**src/rtl/cereal_rx_if.sv**
```systemverilog
// Receive-side bus of the cereal UART: serial pin in, byte and status strobes out.
interface cereal_rx_if;
  logic       rx;
  logic [7:0] data;
  logic       valid;
  logic       frame_err;
  logic       parity_err;
  logic       busy;

  modport master (input rx, output data, valid, frame_err, parity_err, busy);
  modport slave  (output rx, input data, valid, frame_err, parity_err, busy);
endinterface

```
**src/rtl/cereal_rx.sv**
```systemverilog
// cereal_rx: 8N1 UART receiver with mid-bit sampling from an internal bit-period counter.
// Define CEREAL_RX_PARITY_EN to receive 8E1 frames and report parity_err.
module cereal_rx #(
  parameter int CLKS_PER_BIT = 5208,
  parameter int HALF_BIT     = CLKS_PER_BIT / 2
) (
  input  logic         sysclk,
  input  logic         rst_n,
  cereal_rx_if.master  bus
);

  localparam logic [2:0] IDLE   = 3'd0;
  localparam logic [2:0] START  = 3'd1;
  localparam logic [2:0] DATA   = 3'd2;
  localparam logic [2:0] STOP   = 3'd4;
  localparam logic [2:0] BREAK  = 3'd5;
`ifdef CEREAL_RX_PARITY_EN
  localparam logic [2:0] PARITY = 3'd3;
`endif

  localparam logic [15:0] BIT_RELOAD  = 16'(CLKS_PER_BIT - 1);
  localparam logic [15:0] HALF_RELOAD = 16'(HALF_BIT - 1);

  logic [2:0]  state_q, state_d;
  logic [15:0] cnt_q, cnt_d;
  logic [2:0]  idx_q, idx_d;
  logic [7:0]  shift_q, shift_d;
  logic [7:0]  data_q, data_d;
  logic        valid_q, valid_d;
  logic        ferr_q, ferr_d;
  logic        rx_meta_q, rx_s_q;
  logic        tick;
`ifdef CEREAL_RX_PARITY_EN
  logic        par_bad_q, par_bad_d;
  logic        perr_q, perr_d;
`endif

  assign tick = (cnt_q == 16'd0);

  always_comb begin
    state_d = state_q;
    cnt_d   = tick ? cnt_q : cnt_q - 16'd1;
    idx_d   = idx_q;
    shift_d = shift_q;
    data_d  = data_q;
    valid_d = 1'b0;
    ferr_d  = 1'b0;
`ifdef CEREAL_RX_PARITY_EN
    par_bad_d = par_bad_q;
    perr_d    = 1'b0;
`endif
    case (state_q)
      IDLE: if (!rx_s_q) begin
        state_d = START;
        cnt_d   = HALF_RELOAD;
      end
      START: if (tick) begin
        if (!rx_s_q) begin
          state_d = DATA;
          cnt_d   = BIT_RELOAD;
          idx_d   = 3'd0;
        end else begin
          state_d = IDLE;
          cnt_d   = 16'd0;
        end
      end
      DATA: if (tick) begin
        shift_d[idx_q] = rx_s_q;
        cnt_d          = BIT_RELOAD;
        idx_d          = idx_q + 3'd1;
`ifdef CEREAL_RX_PARITY_EN
        if (idx_q == 3'd7) state_d = PARITY;
      end
      PARITY: if (tick) begin
        // Even parity: the parity bit equals the XOR of the eight data bits.
        par_bad_d = rx_s_q ^ (^shift_q);
        cnt_d     = BIT_RELOAD;
        state_d   = STOP;
`else
        if (idx_q == 3'd7) state_d = STOP;
`endif
      end
      // Leave at mid-stop so a start bit right after the stop bit is caught.
      STOP: if (tick) begin
        cnt_d = 16'd0;
        if (rx_s_q) begin
          state_d = IDLE;
`ifdef CEREAL_RX_PARITY_EN
          if (par_bad_q) perr_d = 1'b1;
          else begin
            data_d  = shift_q;
            valid_d = 1'b1;
          end
`else
          data_d  = shift_q;
          valid_d = 1'b1;
`endif
        end else begin
          ferr_d  = 1'b1;
          state_d = BREAK;
        end
      end
      BREAK: if (rx_s_q) state_d = IDLE;
      default: begin
        state_d = IDLE;
        cnt_d   = 16'd0;
      end
    endcase
  end

  always_ff @(posedge sysclk or negedge rst_n) begin
    if (!rst_n) begin
      rx_meta_q <= 1'b1;
      rx_s_q    <= 1'b1;
      state_q   <= IDLE;
      cnt_q     <= 16'd0;
      idx_q     <= 3'd0;
      shift_q   <= 8'h00;
      data_q    <= 8'h00;
      valid_q   <= 1'b0;
      ferr_q    <= 1'b0;
`ifdef CEREAL_RX_PARITY_EN
      par_bad_q <= 1'b0;
      perr_q    <= 1'b0;
`endif
    end else begin
      rx_meta_q <= bus.rx;
      rx_s_q    <= rx_meta_q;
      state_q   <= state_d;
      cnt_q     <= cnt_d;
      idx_q     <= idx_d;
      shift_q   <= shift_d;
      data_q    <= data_d;
      valid_q   <= valid_d;
      ferr_q    <= ferr_d;
`ifdef CEREAL_RX_PARITY_EN
      par_bad_q <= par_bad_d;
      perr_q    <= perr_d;
`endif
    end
  end

  assign bus.data      = data_q;
  assign bus.valid     = valid_q;
  assign bus.frame_err = ferr_q;
  assign bus.busy      = (state_q != IDLE);
`ifdef CEREAL_RX_PARITY_EN
  assign bus.parity_err = perr_q;
`else
  assign bus.parity_err = 1'b0;
`endif

endmodule

```
**src/flat_wrapper.sv**
```systemverilog
// flat-port wrapper written by rule: the top's interface ports become plain ports
module cereal_rx_flat 
#(
  parameter int CLKS_PER_BIT = 5208,
  parameter int HALF_BIT     = CLKS_PER_BIT / 2
)
  (sysclk, rst_n, bus_rx, bus_data, bus_valid, bus_frame_err, bus_parity_err, bus_busy);
  cereal_rx_if bus_i ();
  input  logic sysclk;
  input  logic rst_n;
  input wire logic [$bits(bus_i.rx)-1:0] bus_rx;
  output wire logic [$bits(bus_i.data)-1:0] bus_data;
  output wire logic [$bits(bus_i.valid)-1:0] bus_valid;
  output wire logic [$bits(bus_i.frame_err)-1:0] bus_frame_err;
  output wire logic [$bits(bus_i.parity_err)-1:0] bus_parity_err;
  output wire logic [$bits(bus_i.busy)-1:0] bus_busy;
  assign bus_i.rx = bus_rx;
  assign bus_data = bus_i.data;
  assign bus_valid = bus_i.valid;
  assign bus_frame_err = bus_i.frame_err;
  assign bus_parity_err = bus_i.parity_err;
  assign bus_busy = bus_i.busy;
  cereal_rx #(.CLKS_PER_BIT(CLKS_PER_BIT), .HALF_BIT(HALF_BIT)) u_core (.sysclk(sysclk), .rst_n(rst_n), .bus(bus_i));
endmodule
```
**config.mk**
```make
export PLATFORM = asap7
export DESIGN_NAME = cereal_rx_flat
export DESIGN_NICKNAME = d
export VERILOG_FILES = /design/src/rtl/cereal_rx_if.sv /design/src/rtl/cereal_rx.sv /design/src/flat_wrapper.sv
export SDC_FILE = /design/constraint.sdc
export NUM_CORES = 1
export LEC_CHECK = 0
export BUFFER_PORTS_ARGS = -buffer_cell BUFx2_ASAP7_75t_R
export CAP_MARGIN = 20
export CELL_PAD_IN_SITES_DETAIL_PLACEMENT = 0
export CELL_PAD_IN_SITES_GLOBAL_PLACEMENT = 1
export CORE_MARGIN = 1
export CORE_UTILIZATION = 53
export CORNER = TC
export CTS_CLUSTER_SIZE = 10
export DETAILED_ROUTE_END_ITERATION = 8
export GPL_TIMING_DRIVEN = 0
export HOLD_SLACK_MARGIN = 6.0
export PLACE_DENSITY_LB_ADDON = 0.2
export SYNTH_ARGS = -nofsm -noshare
export SYNTH_HDL_FRONTEND = slang
export SYNTH_SLANG_ARGS = --single-unit
```
**constraint.sdc**
```tcl
# times in ps, capacitances in fF
create_clock -name sysclk -period 830 [get_ports sysclk]
set_input_delay 0 -clock sysclk [delete_from_list [all_inputs] [get_ports sysclk]]
set_output_delay 0 -clock sysclk [all_outputs]
set_load 1 [all_outputs]
```
# --- After elaboration in Yosys (flattened, before gate mapping) ---
# Cells that the tools add are included.
classes:
  addsub: 2
  magnitude_cmp: 2
  n_eq_ne: 12
  n_mux: 29
  reduce_logical: 9
ops:
  columns: ["operator", "count"]
  rows:
  - ["$mux W16", 5]
  - ["$pmux W16 S5", 1]
  - ["$mux W3", 10]
  - ["$logic_not A16 Y1", 1]
  - ["$sub A16 B1 Y16 const B", 1]
  - ["$pmux W3 S5", 1]
  - ["$mux W13", 1]
  - ["$ne A2 B1 Y1 const B", 5]
  - ["$eq A3 B3 Y1 const B", 3]
  - ["$bwmux W8", 1]
  - ["$mux W1", 7]
  - ["$pmux W3 S2", 1]
  - ["$reduce_and A6 Y1", 1]
  - ["$lt A3 B4 Y1 const B", 1]
  - ["$ne A2 B2 Y1 const B", 2]
  - ["$reduce_and A4 Y1", 1]
  - ["$add A3 B1 Y3 const B", 1]
  - ["$demux W1 S3", 1]
  - ["$eq A3 B1 Y1 const B", 1]
  - ["$eq A3 B2 Y1 const B", 1]
  - ["$ge A3 B1 Y1 const B", 1]
  - ["$logic_not A3 Y1", 1]
  - ["$reduce_and A3 Y1", 1]
  - ["$reduce_bool A3 Y1", 1]
  - ["4 further kinds", 4]
word_totals:
  register_bits: 42
  inputBits: 3
  out_inout_bits: 12
  wordCells: 63

# --- Depth between registers and ports, before layout ---
# Gate-level depths: netlist of the first run.
depth:
  ltp_word: 5
  depth_mapped: 7
  mapped_depth_nobuf: 5

# --- Worst setup path after synthesis of the first run ---
# OpenSTA, ideal clock, no wires.
synth_path:
  path_type: "flip-flop to flip-flop"
  startpoint: "register u_core.cnt_q[12]"
  endpoint: "register u_core.data_q[0] (netlist: u_core.bus.data[0])"
  setup_time_ps: 28.5
  arrival_time_ps: 248.9
  setup_slack_ps: 552.6
  stages_incl_launch_ff: 7
  path_buffers: 1
  cell_sequence: "DFFASRHQNx1 -> AND4x1 -> NAND2x1 -> BUFx3 -> OR3x1 -> AND2x2 -> AOI21x1"
synth_via:
  elab_chain_cells: 2
synth_lines:
  columns: ["element", "line_no", "source"]
  rows:
  - ["from (decl)", "cereal_rx.sv:25", "logic [15:0] cnt_q, cnt_d;"]
  - ["from (signal assigned)", "cereal_rx.sv:130", "cnt_q <= cnt_d;"]
  - ["$logic_not A16 Y1", "cereal_rx.sv:38", "assign tick = (cnt_q == 16'd0);"]
  - ["$reduce_and A3 Y1 (no source line)", null, null]
  - ["to (signal assigned)", "cereal_rx.sv:133", "data_q <= data_d;"]
  - ["to (decl)", "cereal_rx.sv:28", "logic [7:0] data_q, data_d;"]
# Every way passes these cells.
# A chain may end at the register's enable or synchronous reset.

# --- Worst setup path after layout of the first run ---
layout_path:
  startpoint: "register u_core.cnt_q[12]"
  endpoint: "register u_core.data_q[5] (netlist: u_core.bus.data[5])"
# The elaborated chain is that of the path after synthesis.

==> impl_metrics.yaml, run 1 <==
run_status:
  outcome: "completed"
finish:
  antenna-diode-count: 0
  finalNetCount: 306
  drive_gt1_share_pct: 31.6
  layoutNonFillerInstCount: 362
  areaGrowthSynthToFinish_pct: 17.8
  final_cell_area_um2: 40.1
power:
  switching_share_pct: 29.9
  seqPwrFrac_pct: 48.4
  powerDensity_mw_per_mm2: 1920
  p_clk_share_pct: 46.0
  p_int_mw: 0.0538
  switchingPower_mw: 0.0229
  p_leak_nw: 33.2
  max-vdd-ir-drop_uv: 715
  combPwrFrac_pct: 5.6
placement:
  hpwl_um: 401
  pre_cts_ws_ps: 528
  io_buffer_count: 13
  place_area_um2: 38.4
  placedCellCount: 343
  routabilityCongestion: 0.551
sta:
  rsz0062_at_grt: "false"
  drv_slew: 0
  finalCritPeriodShare_pct: 36.9
  final.setup.worst_slack_ps: 524
  hold_viol: 0
  max_freq_mhz: 3270
  timing.hold.ws_ps: 11.8
  skew_ps: 5.21
  setup_violations: 0
  worstMarginPinSlew_ps: 190
  tns_ps: 0
  fin_crit_ps: 306
  slew_headroom_pct: 40.5
job:
  maxCapViolations: 0
logic_synthesis:
  synth_most_common_cell: "DFFASRHQNx1"
  synth_top_flop_cell: "DFFASRHQNx1"
  synth_warnings: 1
  synth_common_cells: "DFFASRHQNx1, AND2x2, INVx1, AO21x1, AOI21x1"
  synth_area_leaders: "DFFASRHQNx1, AND2x2, AOI21x1"
  syn_avg_cell_area_um2: 0.147
  yosysTopAreaCell: "DFFASRHQNx1"
  synth_seq_cells: 42
  synth_top_area_share_pct: 46.8
  ys_seq_area_share_pct: 46.8
  netlist_instances: 231
  async_flop_share_pct: 100
  ys_types: 32
  synth_area_um2: 34.0
floorplan:
  start_util_pct: 54.7
  die_w_um: 10.0
  io_pins: 15
  die_area_um2: 100
  die_h_um: 10.0
  core_um2: 62.2
  rows: 29
clock_network:
  clk_pin_slew_ps: 38
  cts-htree-levels: 2
  postCtsSetupBuffers: 0
  cts_max_path_buffers: 2
  numCtsBuffers: 5
  cts_tree: "done"
  clk_latency_ps: 55
  cts.sinks: 42
  cts_root_buf: "BUFx2"
worst_setup_path:
  endpoint_kind: "register"
  cp.arrival_ps: 343
  reg2reg_to: "u_core.bus.data[5]"
  r2r_cells: 6
  cp-start-kind: "register"
  path_delay_family: "simple AND/OR/NAND/NOR gates"
  worst-setup-path-type: "reg -> reg"
  path_buf_inv: 1
  crit_required_ps: 866
  crit_slowest_cell: "DFFASRHQNx1"
  slowest_delay_ps: 87
  timing.reg2reg.setup_slack_ps: 524
  cp_max_fo: 10
  r2r-start: "u_core.cnt_q[12]"
  crit_chain: "AND4x1 -> NAND2x1 -> BUFx3 -> OR3x1 -> AND2x2 -> AOI21x1"
detailed_routing:
  drt_wl_total_um: 567
  via_per_inst: 6.28
  firstDrtPassIters: 3
  ant_nets: 0
  detail_route.wl_per_cell_um: 1.57
  drc: 0
  drtIter0Drc: 59
  vias: 2275
global_routing:
  grt_pass1_wl_um: 949
  grt_pass1_vias: 2031
  overflow: 0
  grt_max_degree: 41
  m2_usage_pct: 18.9
  grt_util_all_layers_pct: 7.43
  grtUsagem4_pct: 2.04
  grt_util_m3_pct: 13.8
  grt_busiest_layer: "M2"
worst_hold_path:
  hp-class: "in -> async"
==> registers in the layout (all words and copies together), names as in the netlist <==
| signal | flops |
|---|---|
| u_core.state_q | 3 |
| u_core.idx_q | 3 |
| u_core.shift_q | 8 |
| u_core.bus.frame_err | 1 |
| u_core.rx_meta_q | 1 |
| u_core.bus.valid | 1 |
| u_core.cnt_q | 16 |
| u_core.bus.data | 8 |
| u_core.rx_s_q | 1 |
==> power by group through the flow <==
stage	Combinational (mW)	Sequential (mW)	Clock [mW]
final	0.00430	0.0372	0.0354
after global routing	0.00467	0.0371	0.0378
after CTS	0.00423	0.0372	0.0360
after detailed placement	0.00332	0.0386	0
after global placement	0.00331	0.0386	0
after floorplan	0.00194	0.0386	0
==> per-stage QoR <==
step / util (%) / total power, mW
finish: 64.5 / 0.0768
global route: 64.5 / 0.0796
CTS: 64.5 / 0.0774
detailed placement: 61.8 / 0.0419
global placement: 61.8 / 0.0419
floorplan: - / 0.0405
==> cell type report <==
type / instances / area [µm²]
Buffer: 10 / 0.919
Clock buffer: 7 / 0.744
Clock inverter: 1 / 0.0875
Fill cell: 343 / 22.1
Inverter: 22 / 0.962
Multi-Input combinational cell: 155 / 16.1
Sequential cell: 42 / 15.9
Tap cell: 58 / 1.69
Tie cell: 43 / 1.88
Timing Repair Buffer: 24 / 1.75
==> metal layers <==
layer,up-vias,wire length (µm)
M7,-,0
M1,899,-
M4,13,47
M5,0,7
M6,0,0
M2,1266,241
M3,97,270
==> tightest hold or removal path, stage by stage <==
cell   delay (ps)
BUFx2          14
BUFx2          16
BUFx2          16
BUFx2          16
BUFx2          17
BUFx2          21
==> logic make-up after synthesis <==
logic type / after synthesis / share of synthesized area [%]
AND/OR/NAND/NOR: 87 / 23.7
XOR/XNOR: 8 / 3.77
flip-flops: 42 / 46.8
other: 2 / 0.257
buffers and inverters: 32 / 5.53
AO/OA/AOI/OAI: 60 / 19.9
==> placed cells by master (no fill, tap or decap), drive strengths merged, types with 9 or more instances in the layout <==
cell and count:
AOI21 15, NAND2 12, BUF 41, AND3 14
DFFASRHQN 42, OR3 9, AO21 15, TIEHI 42
INV 23, AND2 24, NOR2 9
==> worst max path at each step <==
| stage | start | end | slack [ps] | cells after the start |
|---|---|---|---|---|
| 6_report | u_core.cnt_q[12] | u_core.bus.data[5] | 524 | 6 |
| 3_3_place_gp | u_core.cnt_q[12] | u_core.bus.data[4] | 528 | 6 |
| 5_1_grt | u_core.cnt_q[12] | u_core.bus.data[3] | 517 | 6 |
| 4_1_cts | u_core.cnt_q[12] | u_core.bus.data[5] | 526 | 6 |
| 3_5_place_dp | u_core.cnt_q[12] | u_core.bus.data[5] | 528 | 6 |
| 2_1_floorplan | u_core.cnt_q[12] | u_core.bus.data[0] | 553 | 6 |
==> timing repair <==
item / in CTS / in global routing
endpoints found under the setup margin: 0 / 0
hold buffers: 11 / 0
resized for setup: 0 / 0
endpoints found under the hold margin: 41 / 0
No activity file was read; power rests on OpenSTA's default activity.
==> inputs of run 2 (changes only) <==
CORE_UTILIZATION = 45   (was 53)
clock period = 260 ps   (was 830 ps; I/O delays follow)
==> impl_metrics.yaml, run 2 (synthesis gave the netlist of run 1 again) <==
run_status:
  outcome: "finished, violations left"
  violations: "negative setup slack"
finish:
  drive_gt1_share_pct: 40.7
  nFillCells: 408
  mostFrequentLayoutCells: "DFFASRHQNx1, TIEHIx1, BUFx2, BUFx3, AND2x2"
  final_cell_area_um2: 42.7
  areaGrowthSynthToFinish_pct: 25.7
  largest_reg_flops: 16
  finalNetCount: 329
  layoutNonFillerInstCount: 389
  regMostFlops: "u_core.cnt_q"
  antenna-diode-count: 0
sta:
  drv_slew: 0
  tns_ps: -0.0794
  timing.hold.ws_ps: 21.9
  worstMarginPinSlew_ps: 176
  skew_ps: 6.83
  max_freq_mhz: 3840
  finalCritPeriodShare_pct: 100
  setup_violations: 1
  rsz0062_at_grt: "true"
  fin_crit_ps: 260
  final.setup.worst_slack_ps: -0.0794
  hold_viol: 0
  slew_headroom_pct: 45.0
floorplan:
  die_h_um: 10.7
  die_w_um: 10.7
  die_area_um2: 114
  start_util_pct: 47.0
  core_um2: 72.3
  io_pins: 15
  rows: 31
power:
  max-vdd-ir-drop_uv: 2380
  combPwrFrac_pct: 6.2
  switching_share_pct: 34.6
  p_leak_nw: 39.3
  seqPwrFrac_pct: 52.8
  p_clk_share_pct: 41.0
  power.total_mw: 0.224
  switchingPower_mw: 0.0776
  p_int_mw: 0.147
  powerDensity_mw_per_mm2: 5250
global_routing:
  overflow: 0
  grt_pass1_vias: 2245
  grt_util_all_layers_pct: 7.12
  grt_pass1_wl_um: 1040
  grt_max_degree: 41
worst_setup_path:
  cp.arrival_ps: 298
  worst-setup-path-type: "reg -> reg"
  reg2reg_to: "u_core.bus.data[7]"
  cp-start-kind: "register"
  endpoint_kind: "register"
  r2r_cells: 6
  crit_start: "u_core.cnt_q[12]"
  r2r-start: "u_core.cnt_q[12]"
  timing.reg2reg.setup_slack_ps: -0.08
  cp_max_fo: 9
  crit_required_ps: 298
clock_network:
  cts-htree-levels: 2
  clk_pin_slew_ps: 40
  clk_latency_ps: 56
  numCtsBuffers: 5
  cts_root_buf: "BUFx2"
  cts_tree: "done"
  cts.sinks: 42
  cts_max_path_buffers: 2
job:
  maxCapViolations: 0
detailed_routing:
  dr_wl_m3_um: 305
  drc: 0
  vias: 2417
  ant_nets: 0
  wl_m4_um: 46
  drt_wl_total_um: 620
  drtIter0Drc: 95
  via_per_inst: 6.21
  firstDrtPassIters: 3
  detail_route.wl_per_cell_um: 1.59
  drt-m2-wl_um: 257
placement:
  placedCellCount: 347
  io_buffer_count: 13
  place_area_um2: 38.6
  hpwl_um: 423
  routabilityCongestion: 0.513
worst_hold_path:
  hp-class: "in -> async"
==> run 2: changes by cell type in the layout (fill, tap and decap cells not counted), sizes merged <==
cell,change
INV,+2
BUF,+21
==> run 2: worst max-delay path, stage by stage, from the launching register on <==
cell and delay (ps):
DFFASRHQNx1 68, AND4x2 49, NAND2x2 15, BUFx6f 23, OR3x2 46, AND2x2 28
AOI21x1 11
==> run 2: final cells by class <==
cell class	count	area, µm²	share of cell area, %
multi-input combinational	155	16.6	38.8
sequential	42	15.9	37.2
timing repair buffer	47	3.86	9.04
tie	43	1.88	4.40
tap	62	1.81	4.23
buffer	10	1.05	2.46
inverter	22	1.01	2.35
clock buffer	5	0.365	0.853
clock inverter	3	0.248	0.580
==> run 2: how the worst max path moves through the flow <==
stage	slack [ps]	depth (start not counted)	endpoint
global placement	-30	6	u_core.bus.data[2]
floorplan	-9	6	u_core.bus.data[0]
finish	-0.08	6	u_core.bus.data[7]
detailed placement	-30	6	u_core.bus.data[4]
global route	-7	7	u_core.bus.data[7]
CTS	-0.02	7	u_core.bus.data[7]
==> run 2: power by group through the flow <==
stage | clock network [mW] | registers, mW | logic [mW]
2_1_floorplan | 0 | 0.123 | 0.00613
3_3_place_gp | 0 | 0.123 | 0.0106
3_5_place_dp | 0 | 0.123 | 0.0106
4_1_cts | 0.0936 | 0.119 | 0.0137
5_1_grt | 0.0988 | 0.119 | 0.0151
6_report | 0.0919 | 0.119 | 0.0139
==> run 2: per-layer routing <==
metal / part of all wire [%] / track usage (%)
M2: 41 / 17.5
M3: 49 / 13.7
M4: 7.4 / 1.77
M5: 1.8 / 1.84
M6: 0 / 0
M7: 0 / 0
==> run 2: per-stage QoR <==
| stage | utilization, % | setup WS [ps] |
|---|---|---|
| global route | 59.1 | -6.89 |
| detailed placement | 53.3 | -30.1 |
| global placement | 53.3 | -29.9 |
| floorplan | - | -9.23 |
| finish | 59.1 | -0.0794 |
| CTS | 58.4 | -0.0176 |
==> run 2: timing repair <==
item,4_1_cts,5_1_grt
hold buffers,12,0
endpoints found under the hold margin,43,0
endpoints found under the setup margin,36,24
setup buffers,20,1
gates cloned,0,1
gates resized for setup,12,7
pin swaps,6,6
